===== src/rtl/joystick_seq_gen.sv =====
// joystick_seq_gen: capture-driven joystick pass-sequence checker.
// On each capture pulse the ADC is steered to the Y channel, then the X channel,
// and the two high nibbles are decoded into a direction (MID/UP/DOWN/LEFT/RIGHT).
// Non-centred directions are stored; when SEQ_LEN are held they are compared
// against the pass sequence. Consecutive failures lead to a timed lockout.
//
// Optional build macro: JOYSTICK_ENROLL_EN adds the enroll input and an on-chip
// sequence register (reset to PASS_SEQ) that a full entry can overwrite.
//
// Ports:
//   clk, reset       system clock, synchronous active-high reset
//   capture          pulse: start a Y/X sample sequence
//   delete           pulse: drop the newest stored entry
//   clear            pulse: abort and clear entry, count, pass, fail
//   enroll           (JOYSTICK_ENROLL_EN only) store entry instead of comparing
//   adc_result       12-bit conversion result for the selected channel
//   chan             ADC channel select
//   entry, count     stored directions (slot k at [4k+3:4k]) and how many
//   busy             not IDLE
//   pass, fail       sequence result flags
//   locked           lockout active
//
// state  | meaning
// IDLE   | waiting for capture/delete/clear
// SET_Y  | ADC on Y channel, settling
// READ_Y | latch Y nibble
// SET_X  | ADC on X channel, settling
// READ_X | latch X nibble
// EVAL   | decode, store non-centred direction
// CHECK  | compare full entry against the pass sequence
// LOCK   | lockout timer running, inputs ignored
module joystick_seq_gen #(
    parameter int                   SEQ_LEN    = 4,
    parameter int                   SETTLE_CYC = 50,
    parameter int                   MAX_FAILS  = 3,
    parameter int                   LOCK_CYC   = 50_000_000,
    parameter logic [4*SEQ_LEN-1:0] PASS_SEQ   = 16'h3221,
    parameter logic [2:0]           Y_CHAN     = 3'd1,
    parameter logic [2:0]           X_CHAN     = 3'd0,
    localparam int                  CW         = $clog2(SEQ_LEN + 1)
) (
    input  logic                   clk,
    input  logic                   reset,
    input  logic                   capture,
    input  logic                   delete,
    input  logic                   clear,
`ifdef JOYSTICK_ENROLL_EN
    input  logic                   enroll,
`endif
    input  logic [11:0]            adc_result,
    output logic [2:0]             chan,
    output logic [4*SEQ_LEN-1:0]   entry,
    output logic [CW-1:0]          count,
    output logic                   busy,
    output logic                   pass,
    output logic                   fail,
    output logic                   locked
);

    localparam int SW = $clog2(SETTLE_CYC);
    localparam int LW = (LOCK_CYC > 1) ? $clog2(LOCK_CYC) : 1;
    localparam int FW = $clog2(MAX_FAILS + 1);

    localparam logic [3:0] DIR_MID   = 4'd0;
    localparam logic [3:0] DIR_UP    = 4'd1;
    localparam logic [3:0] DIR_DOWN  = 4'd2;
    localparam logic [3:0] DIR_LEFT  = 4'd3;
    localparam logic [3:0] DIR_RIGHT = 4'd4;

    typedef enum logic [2:0] {
        IDLE, SET_Y, READ_Y, SET_X, READ_X, EVAL, CHECK, LOCK
    } state_t;

    state_t               state_q, state_d;
    logic [SW-1:0]        settle_q, settle_d;
    logic [LW-1:0]        lock_q, lock_d;
    logic [3:0]           ny_q, ny_d, nx_q, nx_d;
    logic [4*SEQ_LEN-1:0] entry_q, entry_d;
    logic [CW-1:0]        count_q, count_d;
    logic                 pass_q, pass_d, fail_q, fail_d;
    logic [FW-1:0]        fcnt_q, fcnt_d;
    logic [FW-1:0]        fcnt_inc;
    logic [3:0]           dir;
    logic                 enroll_now;
    logic [4*SEQ_LEN-1:0] ref_seq;
    logic [7:0]           adc_lsb_unused;

    assign adc_lsb_unused = adc_result[7:0];

`ifdef JOYSTICK_ENROLL_EN
    logic [4*SEQ_LEN-1:0] seq_q, seq_d;
    assign ref_seq    = seq_q;
    assign enroll_now = enroll;
`else
    assign ref_seq    = PASS_SEQ;
    assign enroll_now = 1'b0;
`endif

    function automatic logic is_ext(input logic [3:0] n);
        return (n == 4'h0) || (n == 4'hC);
    endfunction

    always_comb begin
        dir = DIR_MID;
        if      (ny_q == 4'h0 && !is_ext(nx_q)) dir = DIR_UP;
        else if (ny_q == 4'hC && !is_ext(nx_q)) dir = DIR_DOWN;
        else if (nx_q == 4'h0 && !is_ext(ny_q)) dir = DIR_LEFT;
        else if (nx_q == 4'hC && !is_ext(ny_q)) dir = DIR_RIGHT;
    end

    assign fcnt_inc = fcnt_q + FW'(1);

    always_comb begin
        state_d  = state_q;
        settle_d = settle_q;
        lock_d   = lock_q;
        ny_d     = ny_q;
        nx_d     = nx_q;
        entry_d  = entry_q;
        count_d  = count_q;
        pass_d   = pass_q;
        fail_d   = fail_q;
        fcnt_d   = fcnt_q;
`ifdef JOYSTICK_ENROLL_EN
        seq_d    = seq_q;
`endif
        case (state_q)
            IDLE: begin
                if (capture) begin
                    state_d  = SET_Y;
                    settle_d = SW'(SETTLE_CYC - 1);
                    fail_d   = 1'b0;
                end else if (delete && count_q != '0) begin
                    for (int k = 0; k < SEQ_LEN; k++)
                        if (CW'(k + 1) == count_q) entry_d[4*k +: 4] = 4'h0;
                    count_d = count_q - CW'(1);
                end
            end
            SET_Y: begin
                if (settle_q == '0) state_d = READ_Y;
                else                settle_d = settle_q - SW'(1);
            end
            READ_Y: begin
                ny_d     = adc_result[11:8];
                state_d  = SET_X;
                settle_d = SW'(SETTLE_CYC - 1);
            end
            SET_X: begin
                if (settle_q == '0) state_d = READ_X;
                else                settle_d = settle_q - SW'(1);
            end
            READ_X: begin
                nx_d    = adc_result[11:8];
                state_d = EVAL;
            end
            EVAL: begin
                state_d = IDLE;
                if (dir != DIR_MID) begin
                    for (int k = 0; k < SEQ_LEN; k++)
                        if (CW'(k) == count_q) entry_d[4*k +: 4] = dir;
                    count_d = count_q + CW'(1);
                    if (count_q + CW'(1) == CW'(SEQ_LEN)) state_d = CHECK;
                end
            end
            CHECK: begin
                entry_d = '0;
                count_d = '0;
                state_d = IDLE;
                if (enroll_now) begin
`ifdef JOYSTICK_ENROLL_EN
                    seq_d = entry_q;
`endif
                end else if (entry_q == ref_seq) begin
                    pass_d = 1'b1;
                    fcnt_d = '0;
                end else begin
                    fail_d = 1'b1;
                    fcnt_d = fcnt_inc;
                    if (fcnt_inc >= FW'(MAX_FAILS)) begin
                        state_d = LOCK;
                        lock_d  = LW'(LOCK_CYC - 1);
                    end
                end
            end
            LOCK: begin
                if (lock_q == '0) begin
                    state_d = IDLE;
                    fcnt_d  = '0;
                end else begin
                    lock_d = lock_q - LW'(1);
                end
            end
            default: state_d = IDLE;
        endcase

        // clear overrides everything except the lockout; fail history is kept
        if (clear && state_q != LOCK) begin
            state_d = IDLE;
            entry_d = '0;
            count_d = '0;
            pass_d  = 1'b0;
            fail_d  = 1'b0;
        end
    end

    always_ff @(posedge clk) begin
        if (reset) begin
            state_q  <= IDLE;
            settle_q <= '0;
            lock_q   <= '0;
            ny_q     <= '0;
            nx_q     <= '0;
            entry_q  <= '0;
            count_q  <= '0;
            pass_q   <= 1'b0;
            fail_q   <= 1'b0;
            fcnt_q   <= '0;
`ifdef JOYSTICK_ENROLL_EN
            seq_q    <= PASS_SEQ;
`endif
        end else begin
            state_q  <= state_d;
            settle_q <= settle_d;
            lock_q   <= lock_d;
            ny_q     <= ny_d;
            nx_q     <= nx_d;
            entry_q  <= entry_d;
            count_q  <= count_d;
            pass_q   <= pass_d;
            fail_q   <= fail_d;
            fcnt_q   <= fcnt_d;
`ifdef JOYSTICK_ENROLL_EN
            seq_q    <= seq_d;
`endif
        end
    end

    // channel follows the state so the ADC stays on Y through the read cycle
    assign chan   = (state_q == SET_Y || state_q == READ_Y) ? Y_CHAN : X_CHAN;
    assign entry  = entry_q;
    assign count  = count_q;
    assign busy   = (state_q != IDLE);
    assign pass   = pass_q;
    assign fail   = fail_q;
    assign locked = (state_q == LOCK);

endmodule

===== config.mk =====
export PLATFORM = asap7
export DESIGN_NAME = joystick_seq_gen
export DESIGN_NICKNAME = d
export VERILOG_FILES = /design/src/rtl/joystick_seq_gen.sv
export SDC_FILE = /design/constraint.sdc
export NUM_CORES = 1
export LEC_CHECK = 0
export ABC_AREA = 1
export BUFFER_PORTS_ARGS = -buffer_cell BUFx2_ASAP7_75t_R
export CAP_MARGIN = 20
export CORE_MARGIN = 2.5
export CORE_UTILIZATION = 35
export CORNER = TC
export DETAILED_ROUTE_END_ITERATION = 10
export SYNTH_ARGS = -nofsm -noshare
export SYNTH_HDL_FRONTEND = slang
export SYNTH_SLANG_ARGS = --single-unit

===== constraint.sdc =====
# times in ps, capacitances in fF
create_clock -name clk -period 380 [get_ports clk]
set_input_delay 19 -clock clk [delete_from_list [all_inputs] [get_ports clk]]
set_output_delay 19 -clock clk [all_outputs]
set_load 3 [all_outputs]

== Word level (Yosys, flattened, before mapping) ==
Index checks and enable logic that the tools add are counted.
W data, S select, Z words.
Operators by class
  add/sub/neg operators: 5
  order comparisons: 1
  eq/ne operators: 35
  multiplexer cells: 43
  reductions and logical operators: 37
Operator list (number)
  $mux W26: 3
  $pmux W26 S2: 1
  $mux W16: 3
  $pmux W16 S3: 1
  $mux W3: 15
  $ne A2 B2 Y1 const B: 18
  $mux W4: 8
  $logic_not A26 Y1: 1
  $sub A26 B1 Y26 const B: 1
  $pmux W3 S8: 1
  $reduce_and A6 Y1: 4
  $pmux W6 S3: 1
  $eq A16 B14 Y1 const B: 1
  $eq A3 B3 Y1 const B: 5
  $mux W6: 2
  $reduce_and A4 Y1: 3
  $reduce_bool A3 Y1: 4
  $pmux W3 S3: 1
  $eq A4 B4 Y1 const B: 2
  $logic_not A4 Y1: 2
  $eq A2 B3 Y1 const A: 2
  $eq A3 B2 Y1 const B: 2
  $logic_and A1 B1 Y1: 6
  $logic_not A3 Y1: 2
  22 further kinds: 32
Storage, ports and cells
  flip-flop bits (word level): 66

== Longest topological paths before layout ==
Gate-level depths: netlist of the first run.
  depth after elaboration: 11
  depth in mapped cells: 13
  gate-level depth less buffers: 10

== Worst setup path after synthesis of the first run ==
Ideal clock, no wire load.
  path kind: register to register
  from: register state_q[2]
  to: register lock_q[10]
  library setup time: 20.5 ps
  arrival time: 292.0 ps
  required time: 359.5 ps
  slack: 67.5 ps
  cell stages (with the launch flop): 12
  buffers on the path: 1
  cell sequence: DFFHQNx1 > INVx2 > NAND2x2 > NOR2x2 > INVx2 > AOI21x1 > NAND2x2 > INVx2 > AOI21x1 > BUFx6f > OAI21x1 > NOR2x1
On the way
  longest elaborated chain between the ends: 3
  elaborated cells between the ends (all ways): 8
RTL lines
  start, declared: RTL line 74  | state_t state_q, state_d;
  start signal, assigned: RTL line 222  | state_q <= state_d;
  $eq A3 B3 Y1: RTL line 127  | case (state_q)
  $ne A2 B2 Y1 (no source line) / $reduce_bool A2 Y1 (equally long branches)
  $reduce_and A4 Y1 (no source line)
  end signal, assigned: RTL line 224  | lock_q <= lock_d;
  end, declared: RTL line 76  | logic [LW-1:0] lock_q, lock_d;
Several ways; a longest one is shown, not always the timed one.
A chain may end at the register's enable or synchronous reset.

== Worst setup path after layout of the first run ==
  from: register lock_q[11]
  to: register lock_q[2]
On the way
  longest elaborated chain between the ends: 3
RTL lines
  $logic_not A26 Y1: RTL line 186  | if (lock_q == '0) begin
  $ne A2 B2 Y1 (no source line)
  $reduce_and A4 Y1 (no source line)
Every way passes these cells.

==> flow_summary_export.csv, run 1 <==
group,metric,value,unit
routing,drt_iter0_drc,47,
finish,nFillCells,830,
cts,postCtsSetupBuffers,0,
die,die_w,18.1,microns
die,io_pins,43,
synth,ys_types,33,
global_route,m4_usage,1.60,%
sta,setup_viol,0,
global_route,grtUsagem2,8.89,%
sta,slew_headroom,57.7,%
sta,worst_pin_slew,135,ps
power,power,0.430,mW
run_status,outcome,"complete, no violations",
die,row_count,47,
run,max_cap_violations,0,
die,coreArea,165,sq um
synth,yosysSeqAreaShare,30.2,%
finish,area_growth,10.4,%
worst_hold_path,hp-class,"primary input to register",
die,start_util,36.2,%
synth,avgSynthCellArea,0.121,sq um
finish,final_cell_mix,"DFFHQNx1 (62), INVx1 (61), NOR2x1 (59)",
power,leakage,61.7,nW
critical_path,cp-start-kind,"register",
finish,ff_latch_area,18.1,sq um
routing,drtPass1Iterations,4,
finish,utilization,40.0,%
power,vdd_drop_max,2180,uV
synth,yosys-top-cells-area,"DFFHQNx1 (30%), AOI21x1 (11%), NOR2x1 (8.6%), OAI21x1 (8.6%), NAND2x1 (7.3%)",
synth,synthArstFlopShare,0,%
cts,cts_root_buf,"BUFx4",
finish,nets,552,
finish,multi_input_area,35.8,sq um
die,die_area,327,sq um
sta,whs,8.38,ps
finish,final_cells,634,
synth,synth_area_leader_cell,"DFFHQNx1",
finish,final_common_cell,"DFFHQNx1",
global_route,grt_pass1_wl,1790,microns
cts,cts_buffers,9,
synth,syn_inst,493,
place,portBuffers,28,
cts,insertion_delay,64,ps
cts,cts_buffer_depth,2,
cts,clk_pin_slew_worst_paths,23,ps
global_route,use_m3,8.71,%
finish,stdcell_area,66.1,sq um
global_route,grt_overflow,0,
sta,rsz0062_at_grt,"false",
critical_path,worst-setup-path-type,"register to register",
synth,netlist_area,59.9,sq um
cts,postCtsResizedCells,0,
routing,drt_drc_violations_left,0,
synth,yosys_warnings,1,
synth,yosysTopAreaCellShare,30.2,%
routing,routed-via-count,3969,
place,hpwl,851,microns
sta,fmax,2890,MHz
cts,cts_tree,"done",
critical_path,required,431,ps
global_route,grt_max_degree,22,
routing,antenna_left,0,
power,power.density,6500,nW/um^2
finish,diodes,0,
sta,period_needed,347,ps
place,placed_cells_incl_taps,609,
routing,via_per_inst,6.26,
sta,fin_ws,33.5,ps
die,die_y,18.1,microns
global_route,grt_pass1_vias,3768,
global_route,grt_usage,4.24,%
sta,min_period_over_period,91.2,%
finish,drive_gt1_share,24.6,%
place,pre_cts_ws,31.0,ps
routing,finalWirelength,1080,microns
sta,finalClockSkew,4.03,ps
sta,final.setup.tns,0,ps
sta,finalHoldViolCount,0,
cts,htreeDepth,3,
critical_path,arrival,397,ps
cts,ctsHoldBuffers,8,
global_route,busiest_layer,"M2",
place,placed_cell_area,63.4,sq um
synth,ys_seq_elements,62,
sta,maxSlewViolCount,0,
routing,wl_per_cell,1.70,microns
critical_path,cp_max_fo,13,
cts,cts.sink_count,62,
place,place_congestion,0.526,
synth,synth-main-ff-cell,"DFFHQNx1",
critical_path,worstSetupEndpointType,"register",
## power by group
| part | total (mW) | switching (mW) | internal [mW] |
|---|---|---|---|
| combinational | 0.0612 | 0.0398 | 0.0213 |
| sequential | 0.200 | 0.00312 | 0.197 |
| clock | 0.168 | 0.0757 | 0.0927 |
## layer usage
metal | vias up | wire, microns
M7 | - | 0
M6 | 0 | 0
M5 | 0 | 29
M4 | 28 | 64
M3 | 126 | 546
M2 | 2150 | 438
M1 | 1665 | -
## cell families after synthesis
kind of cell    Yosys count  synth area share [%]
compound gates          145                  27.2
flops                    62                  30.2
xor+xnor                 11                  2.95
other cells               1                0.0731
simple gates            180                  29.5
buf+inv                  94                  9.99
## layout make-up
cell class	count	area share (%)
clock buffers	13	2.71
clock inverters	3	0.375
inverters	71	5.14
multi-input cells	336	54.1
flip-flops and latches	62	27.4
well taps	94	4.15
tie cells	6	0.397
repair buffers	49	5.76
## path summary, 6_finish.rpt
check                           depth (start not counted)           start   endpoint  slack [ps]
worst min-delay path                                    5  adc_result[11]    nx_q[3]           8
worst min register to register                          1         nx_q[1]    nx_q[1]          53
worst max register to register                          8      lock_q[11]  lock_q[2]          33
worst max-delay path                                    8      lock_q[11]  lock_q[2]          33
## synthesized netlist by cell type (all sizes together) (2+ instances only)
cell type   n
AOI22       3
DFFHQN     62
AND4        4
OAI21      44
INV        71
NAND2      57
NOR2       63
XOR2        7
OA211       5
AO21       26
OR3         3
NAND3      16
AND3       15
AOI211      2
XNOR2       4
OA21       10
AOI21      54
BUF        23
AND2       20
## sequential cells by signal, summed over array words and instances, names as in the netlist, 2 cells and up
| name | count |
|---|---|
| count | 3 |
| entry | 12 |
| fcnt_q | 2 |
| lock_q | 26 |
| nx_q | 4 |
| ny_q | 4 |
| settle_q | 6 |
| state_q | 3 |
## critical path, stage by stage, from the launching register on
cell      delay [ps]
DFFHQNx1          70
NAND2x1           36
NOR2x1            31
NAND2x1           34
NOR3x1            29
NAND3x1           19
AOI21x1           52
BUFx3             46
AOI21x1           14
(Power assumes the default switching activity.)
==> run 2: changes to the inputs <==
--- a/config.mk
+++ b/config.mk
@@ -6,12 +6,13 @@
 export NUM_CORES = 1
 export LEC_CHECK = 0
 export ABC_AREA = 1
-export BUFFER_PORTS_ARGS = -buffer_cell BUFx2_ASAP7_75t_R
 export CAP_MARGIN = 20
 export CORE_MARGIN = 2.5
 export CORE_UTILIZATION = 35
 export CORNER = TC
 export DETAILED_ROUTE_END_ITERATION = 10
+export DONT_BUFFER_PORTS = 1
 export SYNTH_ARGS = -nofsm -noshare
 export SYNTH_HDL_FRONTEND = slang
 export SYNTH_SLANG_ARGS = --single-unit
+export TNS_END_PERCENT = 10
==> run 2 against run 1 <==
  * Combinational power is 0.7% lower
  * Global-route usage is 0.11 points lower
  * Final cell count is 3.5% lower
  * Final area is 2.4% lower
  * Count of clock-buffer cells in the layout is 2 higher
  * Worst setup slack better by 11 ps
  * Critical path type unchanged
  * Largest cell class unchanged
==> flow_summary_export.csv, run 2 (synthesis results as in run 1) <==
group,metric,value,unit
critical_path,worst-setup-path-type,"register to register",
power,power.density,6640,nW/um^2
finish,final_cells,612,
cts,cts_buffer_depth,2,
die,die_w,18.1,microns
global_route,grt_max_degree,21,
critical_path,cpPeakStageDelay,74,ps
critical_path,crit_top_cell,"NAND2x2",
sta,min_period_over_period,88.3,%
finish,final_common_cell,"DFFHQNx1",
finish,largest_reg_flops,26,
place,portBuffers,0,
die,io_pins,43,
routing,drt_drc_violations_left,0,
critical_path,cp_max_fo,7,
worst_hold_path,hp-class,"primary input to register",
die,row_count,47,
critical_path,crit_chain,"NAND2x2 -> NOR2x2 -> NAND2x2 -> NOR2x2 -> NAND3x1 -> OAI21x1 -> NAND2x2 -> NOR2x1 -> NOR2x1",
place,placed_cell_area,61.4,sq um
finish,diodes,0,
run,max_cap_violations,0,
finish,utilization,39.1,%
routing,wl_per_cell,1.72,microns
run_status,outcome,"complete, no violations",
global_route,grt_pass1_vias,3772,
die,coreArea,165,sq um
cts,postCtsSetupBuffers,0,
power,vdd_drop_max,2210,uV
routing,drtPass1Iterations,3,
die,die_area,327,sq um
routing,via_per_inst,6.27,
global_route,grt_overflow,0,
finish,final_cell_mix,"DFFHQNx1 (62), INVx1 (61), NOR2x1 (59)",
routing,drt_iter0_drc,40,
cts,cts_buffers,9,
finish,drive_gt1_share,21.4,%
global_route,grt_usage,4.12,%
sta,setup_viol,0,
critical_path,worstSetupEndpointType,"register",
routing,routed-via-count,3835,
critical_path,required,432,ps
finish,area_growth,7.77,%
critical_path,arrival,387,ps
cts,htreeDepth,3,
critical_path,cp_num_buf_inv,0,
power,leakage,59.1,nW
sta,slew_headroom,69.0,%
sta,period_needed,336,ps
finish,nets,530,
cts,cts_root_buf,"BUFx4",
finish,stdcell_area,64.5,sq um
sta,fmax,2980,MHz
place,placed_cells_incl_taps,581,
cts,cts_tree,"done",
finish,top_register,"lock_q",
critical_path,cp-start-kind,"register",
sta,finalHoldViolCount,0,
power,power,0.428,mW
sta,worst_pin_slew,99.2,ps
critical_path,cp_slowest_cell,"DFFHQNx1",
global_route,grt_pass1_wl,1740,microns
sta,final.setup.tns,0,ps
die,start_util,36.2,%
sta,maxSlewViolCount,0,
cts,clk_pin_slew_worst_paths,21,ps
critical_path,critPathTopFamily,"simple AND/OR/NAND/NOR gates",
cts,insertion_delay,64,ps
place,hpwl,830,microns
place,place_congestion,0.532,
routing,antenna_left,0,
sta,rsz0062_at_grt,"false",
cts,cts.sink_count,62,
routing,finalWirelength,1050,microns
die,die_y,18.1,microns
sta,finalClockSkew,4.47,ps
[run 2: power by group]
group,switching [mW],total (mW),internal (mW)
registers,0.00299,0.200,0.197
logic,0.0396,0.0608,0.0211
clock network,0.0719,0.167,0.0951
[run 2: per-stage QoR]
step | setup slack [ps] | hold WS [ps]
2_1_floorplan | 67.5 | 34.9
3_3_place_gp | 44.4 | 18.3
3_5_place_dp | 41.9 | 18.2
4_1_cts | 44.2 | 2.02
5_1_grt | 28.8 | 1.88
6_report | 44.5 | 3.91
[run 2: repair_timing]
item / 4_1_cts / 5_1_grt
resized for setup: 0 / 0
hold buffers: 15 / 0
endpoints found under the hold margin: 27 / 0
endpoints found under the setup margin: 0 / 0
[run 2: final timing paths]
path | from | end | slack [ps] | depth (start not counted)
worst min register to register | nx_q[1] | nx_q[1] | 52 | 1
worst max-delay path | lock_q[0] | lock_q[23] | 44 | 9
worst min-delay path | capture | fail | 4 | 4
worst max register to register | lock_q[0] | lock_q[23] | 44 | 9
[run 2: final cells by class]
class / instances / area [sq um]
Fill cell: 867 / 101
Multi-Input combinational cell: 336 / 35.8
Sequential cell: 62 / 18.1
Inverter: 71 / 3.40
Tap cell: 94 / 2.74
Timing Repair Buffer: 27 / 2.26
Clock buffer: 15 / 1.94
Tie cell: 6 / 0.262
Clock inverter: 1 / 0.0729
[run 2: routing by layer]
layer	wire length, microns	up-vias	track usage, %
M7	0	-	0
M6	0	0	0
M5	31	0	1.43
M4	76	28	1.65
M3	528	112	8.38
M2	417	2074	8.54
M1	-	1621	-
[run 2: worst min-delay path, cell delays in order]
cell and delay, ps:
BUFx2 13, BUFx2 19, AO21x1 20, AOI21x1 9
==> run 3: changes to the inputs <==
--- a/config.mk
+++ b/config.mk
@@ -12,6 +12,8 @@
 export CORNER = TC
 export DETAILED_ROUTE_END_ITERATION = 10
 export DONT_BUFFER_PORTS = 1
+export RECOVER_POWER = 25
+export SETUP_SLACK_MARGIN = 40.0
 export SYNTH_ARGS = -nofsm -noshare
 export SYNTH_HDL_FRONTEND = slang
 export SYNTH_SLANG_ARGS = --single-unit
==> run 3 against run 2 <==
  * Final cell count is 1.1% higher
  * Critical endpoint is now entry[1]
  * Hold slack hardly changed
  * Critical path depth is 2 higher
  * Count of clock-buffer cells in the layout stayed put
  * Routed wire length is 0.47% higher
  * Clock skew hardly changed
  * Largest cell class unchanged
  * Register-to-register slack hardly changed
==> flow_summary_export.csv, run 3 (synthesis results as in run 1) <==
group,metric,value,unit
critical_path,worstSetupEndpointType,"register",
critical_path,cp-start-kind,"register",
sta,finalClockSkew,4.43,ps
sta,finalHoldViolCount,0,
sta,slew_headroom,69.4,%
power,power.density,6580,nW/um^2
sta,min_period_over_period,88.1,%
place,place_congestion,0.532,
routing,drtPass1Iterations,3,
critical_path,worst-setup-path-type,"register to register",
finish,nFillCells,862,
global_route,grt_usage,4.12,%
critical_path,rr_startpoint,"state_q[2]",
finish,diodes,0,
cts,cts_buffer_depth,2,
routing,drt_iter0_drc,42,
routing,wl_per_cell,1.71,microns
finish,drive_gt1_share,22.5,%
place,portBuffers,0,
die,start_util,36.2,%
global_route,grt_pass1_wl,1740,microns
routing,drt_drc_violations_left,0,
die,io_pins,43,
place,hpwl,830,microns
power,leakage,60.5,nW
die,row_count,47,
cts,cts_root_buf,"BUFx4",
routing,antenna_left,0,
critical_path,arrival,382,ps
global_route,grt_max_degree,21,
finish,nets,537,
cts,cts_tree,"done",
sta,period_needed,335,ps
critical_path,required,427,ps
sta,maxSlewViolCount,0,
cts,cts_buffers,9,
cts,htreeDepth,3,
finish,ff_latch_area,18.1,sq um
sta,fmax,2990,MHz
power,power,0.428,mW
routing,finalWirelength,1060,microns
finish,stdcell_area,65.1,sq um
cts,cts.sink_count,62,
global_route,grt_overflow,0,
global_route,grt_pass1_vias,3772,
cts,clk_pin_slew_worst_paths,21,ps
cts,insertion_delay,64,ps
power,vdd_drop_max,2210,uV
die,die_area,327,sq um
finish,largest_reg_flops,26,
die,die_w,18.1,microns
worst_hold_path,min_from,"capture",
run,max_cap_violations,0,
sta,rsz0062_at_grt,"true",
critical_path,cp_max_fo,13,
die,coreArea,165,sq um
sta,final.setup.tns,0,ps
worst_hold_path,hp-class,"primary input to register",
sta,worst_pin_slew,98.0,ps
finish,final_common_cell,"INVx1",
critical_path,worstSetupStartpoint,"state_q[2]",
finish,area_growth,8.72,%
routing,via_per_inst,6.25,
routing,routed-via-count,3866,
finish,top_register,"lock_q",
sta,setup_viol,0,
finish,multi_input_area,35.7,sq um
place,placed_cell_area,61.4,sq um
run_status,outcome,"complete, no violations",
die,die_y,18.1,microns
finish,final_cell_mix,"INVx1 (63), DFFHQNx1 (60), NOR2x1 (59)",
## run 3: changes by cell type in the layout (fill, tap and decap cells not counted), sizes merged
| cell | change |
|---|---|
| BUF | +7 |
## run 3: final timing paths
kind                   end  slack (ps)  depth (start not counted)
setup reg to reg  entry[1]          45                         11
hold / removal        fail           4                          4
setup / recovery  entry[1]          45                         11
hold reg to reg    nx_q[1]          52                          1
## run 3: worst max-delay path, stage by stage, from the launching register on
cell and delay, ps:
DFFHQNx2 70, NAND2x1 44, INVx4 20, NAND2x2 27
NOR2x2 19, INVx3 14, OA21x2 25, AOI21x1 11
BUFx3 36, INVx8 20, OAI21x1 13, AOI21x1 14
## run 3: final cells by class
class                           count  area share, %
Timing Repair Buffer               34           4.41
Inverter                           71           5.18
Tie cell                            6          0.403
Clock inverter                      1          0.112
Sequential cell                    62           27.8
Multi-Input combinational cell    336           54.9
Tap cell                           94           4.21
Clock buffer                       15           2.98
## run 3: per-stage QoR
step	hold slack [ps]	cells	setup slack [ps]	util [%]
after global placement	18.3	581	44.4	37.2
after CTS	2.02	612	44.2	39.1
after global routing	1.88	619	28.9	39.4
after floorplan	34.9	498	67.5	-
after detailed placement	18.2	581	41.9	37.2
final	3.90	619	45.1	39.4
## run 3: power breakdown
group,leakage (nW),switching [mW],internal [mW]
registers,13.7,0.00275,0.197
clock network,2.58,0.0718,0.0951
logic,44.2,0.0397,0.0212
total,60.5,0.114,0.314
## run 3: metal layers
metal / wire length, microns / track usage [%] / vias to the layer above
M1: - / - / 1635
M2: 419 / 8.54 / 2080
M3: 529 / 8.38 / 123
M4: 78 / 1.65 / 28
M5: 31 / 1.43 / 0
M6: 0 / 0 / 0
M7: 0 / 0 / -
## run 3: repair_timing
action	CTS	global route
hold buffers	15	0
setup buffers	0	7
hold endpoints to repair	27	0
setup endpoints to repair	0	32
resized for setup	0	3
